<file path="src/rtl/fetch_pkg.sv">
`default_nettype none
// +--------------------------------------------------------------------+
// | Module      : fetch_pkg                                            |
// | Description : Shared types and constants for the fetch stage:      |
// |               FSM states, instruction length codes and the bit     |
// |               positions of the opcode length field.                |
// | Revision    : 1.0 - initial release                                |
// +--------------------------------------------------------------------+
package fetch_pkg;

  // Fetch FSM states
  typedef enum logic [1:0] {
    FETCH_OP = 2'd0,
    FETCH_B1 = 2'd1,
    FETCH_B2 = 2'd2,
    HOLD     = 2'd3
  } fetch_state_t;

  // Instruction length in bytes, encoded directly as the byte count
  localparam logic [1:0] LEN1 = 2'd1;
  localparam logic [1:0] LEN2 = 2'd2;
  localparam logic [1:0] LEN3 = 2'd3;

  // Opcode bits carrying the length field
  localparam int OPC_LEN_MSB = 7;
  localparam int OPC_LEN_LSB = 6;

  // Length field values; 2'b11 is reserved and treated as one byte
  localparam logic [1:0] LFIELD_1B  = 2'b00;
  localparam logic [1:0] LFIELD_2B  = 2'b01;
  localparam logic [1:0] LFIELD_3B  = 2'b10;

  // Default program counter after reset
  localparam logic [15:0] DEFAULT_RESET_PC = 16'h0000;

endpackage : fetch_pkg
`default_nettype wire

</file>
<file path="src/rtl/fetch_len_decode.sv">
`default_nettype none
// +--------------------------------------------------------------------+
// | Module      : fetch_len_decode                                     |
// | Description : Combinational opcode -> instruction length decode.   |
// |               Kept standalone so the decoder can reuse it.         |
// | Revision    : 1.0 - initial release                                |
// +--------------------------------------------------------------------+
module fetch_len_decode
  import fetch_pkg::*;
(
  input  logic [7:0] i_opcode,
  output logic [1:0] o_len
);

  // Map the two-bit length field to a byte count; reserved code is 1 byte
  always_comb begin
    o_len = LEN1;
    case (i_opcode[OPC_LEN_MSB:OPC_LEN_LSB])
      LFIELD_1B: o_len = LEN1;
      LFIELD_2B: o_len = LEN2;
      LFIELD_3B: o_len = LEN3;
      default:   o_len = LEN1;
    endcase
  end

endmodule : fetch_len_decode
`default_nettype wire

</file>
<file path="src/rtl/fetch_unit.sv">
`default_nettype none
// +--------------------------------------------------------------------+
// | Module      : fetch_unit                                           |
// | Description : Instruction fetch stage. Reads one byte per cycle,   |
// |               assembles 1-3 byte instructions, presents them to    |
// |               the decoder on a valid/ready handshake and accepts   |
// |               branch redirects from execute.                       |
// | Revision    : 1.0 - initial release                                |
// +--------------------------------------------------------------------+
module fetch_unit
  import fetch_pkg::*;
#(
  parameter int                    ADDR_WIDTH = 16,
  parameter int                    DATA_WIDTH = 8,
  parameter logic [ADDR_WIDTH-1:0] RESET_PC   = ADDR_WIDTH'(DEFAULT_RESET_PC)
) (
  input  logic                  clk,
  input  logic                  rst_n,
  input  logic                  fetch_enable,
  output logic [ADDR_WIDTH-1:0] mem_address,
  input  logic [DATA_WIDTH-1:0] mem_read_data,
  output logic                  mem_write_enable,
  output logic                  instr_valid,
  input  logic                  instr_ready,
  output logic [7:0]            instr_opcode,
  output logic [15:0]           instr_operand,
  output logic [ADDR_WIDTH-1:0] instr_pc,
  input  logic                  redirect_valid,
  input  logic [ADDR_WIDTH-1:0] redirect_pc
);

  fetch_state_t          r_state;
  fetch_state_t          w_state_nxt;
  logic [ADDR_WIDTH-1:0] r_pc;
  logic [7:0]            r_opcode;
  logic [15:0]           r_operand;
  logic [ADDR_WIDTH-1:0] r_instr_pc;

  logic [7:0]            w_dec_opcode;
  logic [1:0]            w_len;
  logic                  w_ld_op;
  logic                  w_ld_b1;
  logic                  w_ld_b2;
  logic                  w_pc_inc;

  // In FETCH_OP the opcode is still on the memory bus; afterwards it is latched
  assign w_dec_opcode = (r_state == FETCH_OP) ? mem_read_data[7:0] : r_opcode;

  fetch_len_decode u_len_decode (
    .i_opcode (w_dec_opcode),
    .o_len    (w_len)
  );

  // State register
  always_ff @(posedge clk or negedge rst_n) begin
    if (!rst_n) r_state <= FETCH_OP;
    else        r_state <= w_state_nxt;
  end

  // Next-state and datapath load enables; redirect overrides everything
  always_comb begin
    w_state_nxt = r_state;
    w_ld_op     = 1'b0;
    w_ld_b1     = 1'b0;
    w_ld_b2     = 1'b0;
    w_pc_inc    = 1'b0;
    case (r_state)
      FETCH_OP: begin
        if (fetch_enable) begin
          w_ld_op     = 1'b1;
          w_pc_inc    = 1'b1;
          w_state_nxt = (w_len == LEN1) ? HOLD : FETCH_B1;
        end
      end
      FETCH_B1: begin
        w_ld_b1     = 1'b1;
        w_pc_inc    = 1'b1;
        w_state_nxt = (w_len == LEN3) ? FETCH_B2 : HOLD;
      end
      FETCH_B2: begin
        w_ld_b2     = 1'b1;
        w_pc_inc    = 1'b1;
        w_state_nxt = HOLD;
      end
      HOLD: begin
        if (instr_ready) w_state_nxt = FETCH_OP;
      end
      default: w_state_nxt = FETCH_OP;
    endcase
    if (redirect_valid) begin
      w_state_nxt = FETCH_OP;
      w_ld_op     = 1'b0;
      w_ld_b1     = 1'b0;
      w_ld_b2     = 1'b0;
      w_pc_inc    = 1'b0;
    end
  end

  // Program counter: redirect load or modulo-2^ADDR_WIDTH increment
  always_ff @(posedge clk or negedge rst_n) begin
    if (!rst_n)              r_pc <= RESET_PC;
    else if (redirect_valid) r_pc <= redirect_pc;
    else if (w_pc_inc)       r_pc <= r_pc + ADDR_WIDTH'(1);
  end

  // Instruction assembly; operand is cleared on each new opcode so absent bytes read 0
  always_ff @(posedge clk or negedge rst_n) begin
    if (!rst_n) begin
      r_opcode   <= 8'h00;
      r_operand  <= 16'h0000;
      r_instr_pc <= '0;
    end else begin
      if (w_ld_op) begin
        r_opcode   <= mem_read_data[7:0];
        r_operand  <= 16'h0000;
        r_instr_pc <= r_pc;
      end
      if (w_ld_b1) r_operand[7:0]  <= mem_read_data[7:0];
      if (w_ld_b2) r_operand[15:8] <= mem_read_data[7:0];
    end
  end

  // Outputs come straight from registers; valid is simply "in HOLD"
  assign mem_address      = r_pc;
  assign mem_write_enable = 1'b0;
  assign instr_valid      = (r_state == HOLD);
  assign instr_opcode     = r_opcode;
  assign instr_operand    = r_operand;
  assign instr_pc         = r_instr_pc;

endmodule : fetch_unit
`default_nettype wire

</file>
<file path="config.mk">
export PLATFORM = ihp-sg13g2
export DESIGN_NAME = fetch_unit
export DESIGN_NICKNAME = d
export VERILOG_FILES = /design/src/rtl/fetch_pkg.sv /design/src/rtl/fetch_len_decode.sv /design/src/rtl/fetch_unit.sv
export SDC_FILE = /design/constraint.sdc
export NUM_CORES = 1
export LEC_CHECK = 0
export BUFFER_PORTS_ARGS = -buffer_cell sg13g2_buf_1
export CORE_MARGIN = 20
export CORE_UTILIZATION = 30
export DETAILED_ROUTE_END_ITERATION = 10
export GPL_TIMING_DRIVEN = 1
export PLACE_DENSITY = 0.49
export SETUP_SLACK_MARGIN = 0.05
export SLEW_MARGIN = 20
export SYNTH_ARGS = -nofsm -noshare
export SYNTH_HDL_FRONTEND = slang
export SYNTH_SLANG_ARGS = --single-unit
</file>
<file path="constraint.sdc">
create_clock -name clk -period 2.7 [get_ports clk]
set_clock_uncertainty 0.1 [all_clocks]
set_input_delay 0.54 -clock clk [delete_from_list [all_inputs] [get_ports clk]]
set_output_delay 0.54 -clock clk [all_outputs]
set_load 0.05 [all_outputs]
</file>
# Word-level counts from Yosys, hierarchy flattened
# Index checks and enable logic that the tools add are counted.
# Widths: inputs -> output; s select.
dict set report word_totals {
  in_bits 29
  out_inout_bits 58
  word_cells 44
  ff_bits 58
}
dict set report op_classes {
  eq_ne 9
  add_sub_neg 1
  muxes 22
  n_reduce_logical 6
}
# cell n
set op_table {}
lappend op_table {{$mux 16} 3}
lappend op_table {{$mux 8} 3}
lappend op_table {{$add 16x1->16 const B} 1}
lappend op_table {{$mux 1} 9}
lappend op_table {{$eq 2x2->1 const B} 4}
lappend op_table {{$mux 2} 4}
lappend op_table {{$pmux 2 s4} 1}
lappend op_table {{$eq 2x1->1 const B} 3}
lappend op_table {{$reduce_bool 2->1} 3}
lappend op_table {{$pmux 2 s2} 1}
lappend op_table {{$ne 3x1->1 const B} 1}
lappend op_table {{$ne 3x3->1 const B} 1}
lappend op_table {{$logic_not 2->1} 1}
lappend op_table {{$pmux 1 s2} 1}
lappend op_table {{$reduce_and 2->1} 1}
lappend op_table {{$reduce_or 2->1} 1}

# Depth between registers and ports, before layout
# Gate-level depths: netlist (run 1).
dict set report depth {
  ltp_word 9
  mapped_depth 7
  depth_no_buf 6
}

# Hierarchy
# From an unflattened synthesis (run 1), not the netlist that was laid out.
dict set report hier_totals {
  hier_cells 230
  hier_area_um2 4782.1
}
# module cells_per_inst area_each_um2 n_inst seq_area_each_um2
set by_module_without_submodules {}
lappend by_module_without_submodules {fetch_unit 228 4758.5 1 2841.4}
lappend by_module_without_submodules {fetch_len_decode 2 23.6 1 0.0}

# Worst setup path before layout (run 1)
# OpenSTA, ideal clock, no wires.
dict set report synth_timing {
  path_type {input to register}
  start {input fetch_enable}
  end {register r_pc[6] (netlist: mem_address[6])}
  stages 6
  setup_ns 0.128
  path_buffers 1
  arrival_time_ns 1.206
  required_ns 2.472
  path_slack_ns 1.266
  path_cell_list {or3_1 > and4_2 > buf_8 > nand4_1 > xor2_1 > o21ai_1}
}
dict set report synth_between {
  elab_chain_cells 4
}
# element line
set synth_rtl {}
lappend synth_rtl {{from (decl)} fetch_unit.sv:19} ;# input logic fetch_enable,
lappend synth_rtl {{$mux 1} fetch_unit.sv:69} ;# if (fetch_enable) begin
lappend synth_rtl {{$pmux 1 s2} fetch_unit.sv:67} ;# case (r_state)
lappend synth_rtl {{$mux 1} fetch_unit.sv:90} ;# if (redirect_valid) begin
lappend synth_rtl {{$reduce_bool 2->1 (no line)} n/a}
lappend synth_rtl {{to (signal assigned)} fetch_unit.sv:102} ;# else if (redirect_valid) r_pc <= redirect_pc;
lappend synth_rtl {{to (signal assigned)} fetch_unit.sv:103} ;# else if (w_pc_inc) r_pc <= r_pc + ADDR_WIDTH'(1);
lappend synth_rtl {{to (decl)} fetch_unit.sv:34} ;# logic [ADDR_WIDTH-1:0] r_pc;
# No other way between the ends.
# A chain may end at the register's enable or synchronous reset.

# Worst setup path in the final report (run 1)
dict set report layout_timing {
  start {register r_state[0]}
  end {output instr_valid}
}
dict set report layout_between {
  elab_chain_cells 1
}
# element line
set layout_rtl {}
lappend layout_rtl {{from (decl)} fetch_unit.sv:32} ;# fetch_state_t r_state;
lappend layout_rtl {{from (signal assigned)} fetch_unit.sv:57} ;# else r_state <= w_state_nxt;
lappend layout_rtl {{$eq 2x2->1} fetch_unit.sv:126} ;# assign instr_valid = (r_state == HOLD);
lappend layout_rtl {{to (decl)} fetch_unit.sv:23} ;# output logic instr_valid,
# No other way between the ends.

==> impl_summary.log, run 1 <==
[metrics] total routed wirelength: 10100 µm
[metrics] Internal Pwr Total: 2.03 mW
[metrics] H-Tree Depth: 4
[metrics] Syn. warnings: 1
[metrics] critical path endpoint category: output port
[metrics] required time of the worst setup path: roughly 2 ns
[metrics] starting density of the core: between 30% and 40%
[metrics] peak per-stage delay on the critical path: approximately 0.24 ns
[metrics] unrepaired setup endpoints after global routing: no
[metrics] Static Leak: 610 nW
[metrics] min Tclk post-route: about 1.6 ns
[metrics] Storage cell area: approximately 2800 µm²
[metrics] switching part of the total power: 27.9%
[metrics] violations in the final reports: max-fanout violations
[metrics] slew margin rel.: about four fifths
[metrics] sequential share of the synthesized area: ~61%
[metrics] peak supply drop: about 3.6 mV
[metrics] Metal2 Wirelength: about 5700 µm
[metrics] Unique masters post-synth: 27
[metrics] highest routed metal layer: Metal4
[metrics] min-delay worst type: reg2reg
[metrics] clock network fraction of design power: 24.9%
[metrics] Mapped Cells: 220
[metrics] FILL cells: between 900 and 1000
[metrics] DP Wirelength: about 8000 µm
[metrics] clock root cell: sg13g2_buf_4
[metrics] power density relative to cell area: just under 500 nW/µm²
[metrics] worst-case register-to-register setup slack: 1.33 ns
[metrics] fin area: around 5700 µm²
[metrics] row count: 32
[metrics] CTS Hold Bufs: 0
[metrics] total via count after detailed routing: 1918
[metrics] outcome: complete, but fails checks
[metrics] TritonCTS clock tree: built
[metrics] number of instances resized during post-cts repair: 0
[metrics] sum of negative setup slack: 0 ns
[metrics] number of remaining DRC errors: 0
[metrics] number of antenna violations at the first check in global routing: 0
[metrics] Crit Path Max Fanout: 7
[metrics] height of the die: 164 µm
[metrics] number of endpoints with negative hold slack in the final report: 0
[metrics] endpoint arrival time on the critical path: 0.96 ns
[metrics] slew at the pin closest to its max-slew limit: about 0.46 ns
[metrics] fraction of layout cells with a size suffix above 1: between 7 and 8%
[metrics] pin count of the biggest net entering global routing: 17
[metrics] post-route fraction of the period consumed by the critical path: 59.4%
[metrics] Clock Pin Slew Worst Setup and Hold Paths: around 0.03 ns
[metrics] DR vias/cell: between 5 and 6
[metrics] global-route usage over all layers: under 10%
[metrics] first-pass detailed-route iteration total: 4
[metrics] CTS Buf Count: 17
[metrics] clk sink count: slightly below 60
[metrics] maximum clock frequency: 624 MHz
[metrics] amount of wire on Metal3 after detailed routing: roughly 4400 µm
[metrics] sequence of cells on the critical path: nand2_1 -> inv_1 -> buf_1
[metrics] number of buffers added for setup after CTS: 0
[metrics] number of buffers on the longest clock path: 2
[metrics] average cell area after synthesis: approximately 21 µm²
[metrics] netlist area before placement: around 4600 µm²
[metrics] share of total power in sequential cells: 52.9%
[metrics] antenna diode count: 0
[metrics] Maximum Capacitance Violations: 0
[metrics] Tapcell Cnt: 0
[metrics] die area: 27000 µm²
[metrics] horizontal die dimension: ~160 µm
[metrics] worst-skew pair later-pin latency: 0.33 ns
[metrics] via count of the first global-routing pass: 2161
[metrics] Finish-stage setup viols: 0
[metrics] net load switching power: a little under 0.8 mW
[metrics] area taken by multi-input logic gates: about 1500 µm²
[metrics] first-pass GRT wire length: 15300 µm
[metrics] max-fanout violation count: 1
[metrics] sum of overflow across all layers after global routing: 0
[metrics] instance area at placement: 5250 µm²
[metrics] area growth from synthesis to layout: 22.6%
[metrics] max-slew violation count: 0
[metrics] number of buffers inserted by port buffering: between 80 and 90
[metrics] Core ar.: 15000 µm²
[metrics] CP startpoint kind: flop
[metrics] post-layout power: 2.82 mW
[metrics] final net count: 362
[metrics] power share of the combinational group: between 20 and 25%
[metrics] Iter 0 DRT Violations: 87
[metrics] master of the slowest instance on the critical path: sg13g2_dfrbpq_1
[metrics] count of pins on the block boundary: 87
[metrics] count of state elements after synthesis: 58
[metrics] weighted congestion at the end of routability-driven global placement: about 0.50
[metrics] Metal4 routed WL: about 47 µm
[metrics] Synth Net Count: approximately 250
[metrics] drt wl/cell: between 30 and 40 µm
[metrics] number of nets with antenna violations after routing: 0
[metrics] path type of the worst setup path: reg2out
==> power by group through the flow <==
stage	Clock (mW)	Combinational, mW	Sequential, mW
after floorplan	0	0.157	1.81
after global placement	0	0.641	1.51
after detailed placement	0	0.641	1.51
after CTS	0.716	0.643	1.50
after global routing	0.754	0.675	1.51
final	0.703	0.626	1.49
==> cell usage after synthesis (all sizes together) <==
cell type	n	area share [%]
dfrbpq	58	61
mux2	25	9.8
nand2	21	3.4
inv	20	2.4
a22oi	16	3.8
o21ai	16	3.1
buf	10	2.8
xor2	9	2.8
xnor2	8	2.5
nand3	7	1.4
nor3	7	1.7
nand4	6	1.4
nor2	6	0.94
and2	3	0.59
a21oi	2	0.39
a221oi	1	0.31
and4	1	0.35
dlygate4sd2	1	0.31
nor2b	1	0.20
or3	1	0.27
tielo	1	0.16
==> metrics by stage <==
stage	instances	setup slack [ns]	hold slack, ns	util, %
4_1_cts	337	1.08	0.184	37.9
3_5_place_dp	314	0.894	0.176	35.0
3_3_place_gp	314	0.942	0.180	35.0
5_1_grt	337	1.00	0.215	37.9
6_report	337	1.10	0.180	37.9
2_1_floorplan	220	1.27	0.227	-
==> cells by family after synthesis <==
group / after synthesis / synth area share [%]
flip-flops: 58 / 61.4
AND/OR/NAND/NOR: 53 / 10.2
AO/OA/AOI/OAI: 35 / 7.60
buffers and inverters: 31 / 5.45
multiplexers: 25 / 9.84
XOR/XNOR: 17 / 5.33
other: 1 / 0.157
==> sequential cells by signal (all words and copies together) (netlist names) <==
register       cells
instr_opcode       8
instr_pc          16
instr_operand     16
mem_address       16
r_state            2
==> layout make-up <==
class | count | share of cell area [%]
Clock buffer | 17 | 6.91
Clock inverter | 6 | 0.576
Inverter | 20 | 1.92
Multi-Input combinational cell | 130 | 26.9
Sequential cell | 58 | 50.1
Tie cell | 1 | 0.128
Timing Repair Buffer | 105 | 13.5
==> worst max-delay path: cells and delay by family (launching register included) <==
kind	cells	cell delay (ns)
and+or+nand+nor	1	0.11
buffers and inverters	2	0.29
DFF	1	0.24
==> layer usage <==
layer   GRT usage [%]  vias to the layer above
Metal2           13.6                      886
Metal5              0                        -
Metal1              -                     1024
Metal3           8.58                        8
Metal4              0                        0
==> cells in the final DEF (no fill, tap or decap) <==
cell / synthesis / layout
sg13g2_buf_1: 4 / 103
sg13g2_dfrbpq_1: 58 / 58
sg13g2_inv_1: 20 / 26
sg13g2_mux2_1: 24 / 24
sg13g2_nand2_1: 20 / 20
sg13g2_o21ai_1: 16 / 16
sg13g2_a22oi_1: 16 / 16
sg13g2_buf_8: 2 / 16
sg13g2_xor2_1: 9 / 9
sg13g2_xnor2_1: 8 / 8
sg13g2_nand3_1: 7 / 7
sg13g2_nor2_1: 6 / 6
sg13g2_nand4_1: 6 / 6
sg13g2_nor3_1: 5 / 5
sg13g2_and2_1: 3 / 3
sg13g2_a21oi_1: 2 / 2
sg13g2_nor3_2: 2 / 2
sg13g2_buf_2: 1 / 2
sg13g2_nor2b_1: 1 / 1
sg13g2_nand2_2: 1 / 1
sg13g2_mux2_2: 1 / 1
sg13g2_or3_1: 1 / 1
sg13g2_and4_2: 1 / 1
sg13g2_a221oi_1: 1 / 1
sg13g2_tielo: 1 / 1
sg13g2_buf_4: 3 / 1
==> final timing paths <==
path	cells past startpoint	startpoint	endpoint
setup / recovery	3	r_state[0]	instr_valid
hold / removal	2	instr_pc[11]	instr_pc[11]
hold reg to reg	2	instr_pc[11]	instr_pc[11]
setup reg to reg	6	mem_address[1]	mem_address[15]
min in group asynchronous	1	rst_n	instr_pc[12]
max in group asynchronous	4	rst_n	instr_operand[11]
Note: power is estimated with default switching activity, not from simulation.
==> run 2, diff against run 1 <==
--- a/config.mk
+++ b/config.mk
@@ -5,12 +5,13 @@
 export SDC_FILE = /design/constraint.sdc
 export NUM_CORES = 1
 export LEC_CHECK = 0
+export ABC_AREA = 1
 export BUFFER_PORTS_ARGS = -buffer_cell sg13g2_buf_1
 export CORE_MARGIN = 20
 export CORE_UTILIZATION = 30
 export DETAILED_ROUTE_END_ITERATION = 10
 export GPL_TIMING_DRIVEN = 1
-export PLACE_DENSITY = 0.49
+export PLACE_DENSITY = 0.48
 export SETUP_SLACK_MARGIN = 0.05
 export SLEW_MARGIN = 20
 export SYNTH_ARGS = -nofsm -noshare
==> constraint.sdc (replaced) <==
create_clock -name clk -period 1.5 [get_ports clk]
set_clock_uncertainty 0.1 [all_clocks]
set_input_delay 0.3 -clock clk [delete_from_list [all_inputs] [get_ports clk]]
set_output_delay 0.3 -clock clk [all_outputs]
set_load 0.05 [all_outputs]
==> impl_summary.log, run 2 <==
[metrics] post-layout power: about 6.8 mW
[metrics] top flip-flop cell by instance count after synthesis: sg13g2_dfrbpq_1
[metrics] leading cell types by count after synthesis: sg13g2_nand2_1, sg13g2_dfrbpq_1, sg13g2_o21ai_1
[metrics] horizontal die dimension: between 150 and 200 µm
[metrics] CP startpoint kind: flop
[metrics] endpoint arrival time on the critical path: between 1.5 and 2 ns
[metrics] starting density of the core: 31.2%
[metrics] most common cell after layout, fill and taps aside: sg13g2_buf_1
[metrics] Tapcell Cnt: 0
[metrics] fraction of post-synthesis cell area in the top cell type by area: about three fifths
[metrics] fraction of layout cells with a size suffix above 1: a little over 8%
[metrics] Crit Path Max Fanout: 3
[metrics] die area: approximately 27000 µm²
[metrics] slew at the pin closest to its max-slew limit: roughly 0.35 ns
[metrics] area growth from synthesis to layout: 28.9%
[metrics] required time of the worst setup path: between 1.5 and 2 ns
[metrics] number of endpoints with negative hold slack in the final report: 0
[metrics] FILL cells: just under 1000
[metrics] min Tclk post-route: approximately 1.5 ns
[metrics] TritonCTS clock tree: built
[metrics] most numerous cell in the Yosys netlist: sg13g2_nand2_1
[metrics] max-fanout violation count: 1
[metrics] drt wl/cell: about 26 µm
[metrics] violations in the final reports: max-fanout violations
[metrics] worst-skew pair later-pin latency: approximately 0.33 ns
[metrics] sum of overflow across all layers after global routing: 0
[metrics] final net count: roughly 450
[metrics] via count of the first global-routing pass: between 2000 and 3000
[metrics] sum of negative setup slack: 0 ns
[metrics] outcome: complete, but fails checks
[metrics] Clock Pin Slew Worst Setup and Hold Paths: 0.03 ns
[metrics] Core ar.: ~15000 µm²
[metrics] pre-CTS WS: about 0.036 ns
[metrics] critical path endpoint category: flop
[metrics] largest area contributor in the netlist: sg13g2_dfrbpq_1
[metrics] H-Tree Depth: 4
[metrics] number of buffers inserted by port buffering: 85
[metrics] sequential share of the synthesized area: 60.2%
[metrics] DR vias/cell: 5.46
[metrics] weighted congestion at the end of routability-driven global placement: 0.516
[metrics] number of remaining DRC errors: 0
[metrics] sequence of cells on the critical path: inv_4 -> nor3_2 -> nand4_1 -> nor3_2 -> nand4_1 -> nor3_2 -> nand2_2 -> nand2_2 -> nand3_1 -> nand2_1 -> nand2_1
[metrics] number of buffers on the longest clock path: 2
[metrics] power density relative to cell area: 1120 nW/µm²
[metrics] number of nets with antenna violations after routing: 0
[metrics] min-delay worst type: in2reg
[metrics] top area cells in the synthesized netlist: sg13g2_dfrbpq_1, sg13g2_nand2_1, sg13g2_o21ai_1
[metrics] path type of the worst setup path: reg2reg
[metrics] total via count after detailed routing: roughly 2400
[metrics] Syn. warnings: 1
[metrics] count of pins on the block boundary: 87
[metrics] master of the slowest instance on the critical path: sg13g2_dfrbpq_2
[metrics] leading cell types in the layout, fill and taps excluded: sg13g2_buf_1, sg13g2_nand2_1, sg13g2_dfrbpq_1
[metrics] count of state elements after synthesis: between 50 and 60
[metrics] CTS Hold Bufs: 0
[metrics] Storage cell area: between 2000 and 3000 µm²
[metrics] height of the die: 165 µm
[metrics] Synth Net Count: about 320
[metrics] Unique masters post-synth: 20
[metrics] row count: 32
[metrics] area taken by multi-input logic gates: around 1600 µm²
[metrics] Mapped Cells: 286
[metrics] unrepaired setup endpoints after global routing: yes
[metrics] maximum clock frequency: 689 MHz
[metrics] Maximum Capacitance Violations: 0
[metrics] slew margin rel.: a little under nine tenths
[metrics] DP Wirelength: just under 9000 µm
[metrics] total routed wirelength: around 11000 µm
[metrics] number of antenna violations at the first check in global routing: 0
[metrics] antenna diode count: 0
[metrics] Finish-stage setup viols: 0
[metrics] average cell area after synthesis: 16.5 µm²
[metrics] clock root cell: sg13g2_buf_4
[metrics] netlist area before placement: 4720 µm²
[metrics] peak supply drop: between 10 and 15 mV
[metrics] cell occurring most often along the worst timing path: sg13g2_nor3_2
[metrics] CTS Buf Count: 17
[metrics] fin area: between 6000 and 7000 µm²
[metrics] Static Leak: approximately 590 nW
[metrics] peak per-stage delay on the critical path: approximately 0.21 ns
[metrics] instance area at placement: around 5600 µm²
[metrics] pin count of the biggest net entering global routing: 17
[metrics] final core utilization: around two fifths
[metrics] post-route worst setup slack: slightly below 0.05 ns
[metrics] post-route fraction of the period consumed by the critical path: just under 100%
[metrics] first-pass detailed-route iteration total: 4
[metrics] max-slew violation count: 0
[metrics] global-route usage over all layers: approximately 5.8%
[metrics] Iter 0 DRT Violations: between 90 and 100
[metrics] clk sink count: between 50 and 60
[metrics] first-pass GRT wire length: approximately 17000 µm
-- run 2: changes by cell type after synthesis, moves of 5 or more --
cell            delta
sg13g2_a22oi_1     -7
sg13g2_mux2_1     -22
sg13g2_xor2_1      -9
sg13g2_nor2_1      +7
sg13g2_inv_1      +17
sg13g2_nand2_1    +45
sg13g2_a21oi_1     +5
sg13g2_nand3_1     +8
sg13g2_o21ai_1    +34
-- run 2: final timing paths --
path	from	endpoint	slack, ns	depth (start not counted)
hold / removal	redirect_pc[9]	mem_address[9]	0.06	3
setup / recovery	mem_address[2]	mem_address[15]	0.05	11
hold reg to reg	instr_pc[13]	instr_pc[13]	0.18	2
setup reg to reg	mem_address[2]	mem_address[15]	0.05	11
max in group asynchronous	rst_n	instr_pc[12]	0.77	3
min in group asynchronous	rst_n	mem_address[3]	0.21	1
-- run 2: per-layer routing --
layer	vias to the layer above	global-route usage (%)	part of all wire, %	wire length (µm)
Metal5	-	0	0	0
Metal4	0	0	0.71	80
Metal3	22	9.82	47	5300
Metal1	1282	-	-	-
Metal2	1071	13.6	52	5880
-- run 2: layout make-up --
type / instances / area share, %
inverter: 38 / 3.52
clock inverter: 6 / 0.537
multi-input combinational: 179 / 26.0
tie: 1 / 0.119
timing repair buffer: 127 / 15.5
clock buffer: 26 / 7.51
sequential: 58 / 46.8
-- run 2: cell families (layout without fill, tap and decap cells) --
family / count (synthesis) / after routing / share of synthesized area (%)
compound gates: 66 / 66 / 13.0
xor+xnor: 4 / 4 / 1.23
buf+inv: 48 / 197 / 6.26
flops: 58 / 58 / 60.2
mux: 3 / 3 / 1.19
other cells: 1 / 1 / 0.154
simple gates: 106 / 106 / 18.0
-- run 2: per-stage QoR --
stage                     std cells  hold slack [ns]
after floorplan                 286            0.220
after global placement          398            0.175
after detailed placement        398            0.180
after CTS                       430           0.0420
after global routing            435           0.0337
final                           435           0.0614
-- run 2: worst max-delay path, delay by kind of cell, from the launching register on --
family | cells | cell delay (ns)
simple gates | 10 | 1.00
buf+inv | 1 | 0.03
flops | 1 | 0.21
-- run 2: timing repair --
item,in CTS,in global routing
endpoints found under the setup margin,1,4
setup buffers,0,5
gates resized for setup,0,3
-- run 2: power by group --
group	internal, mW	switching (mW)	total, mW
logic	0.525	1.73	2.25
clock network	0.882	0.487	1.37
registers	2.97	0.248	3.22
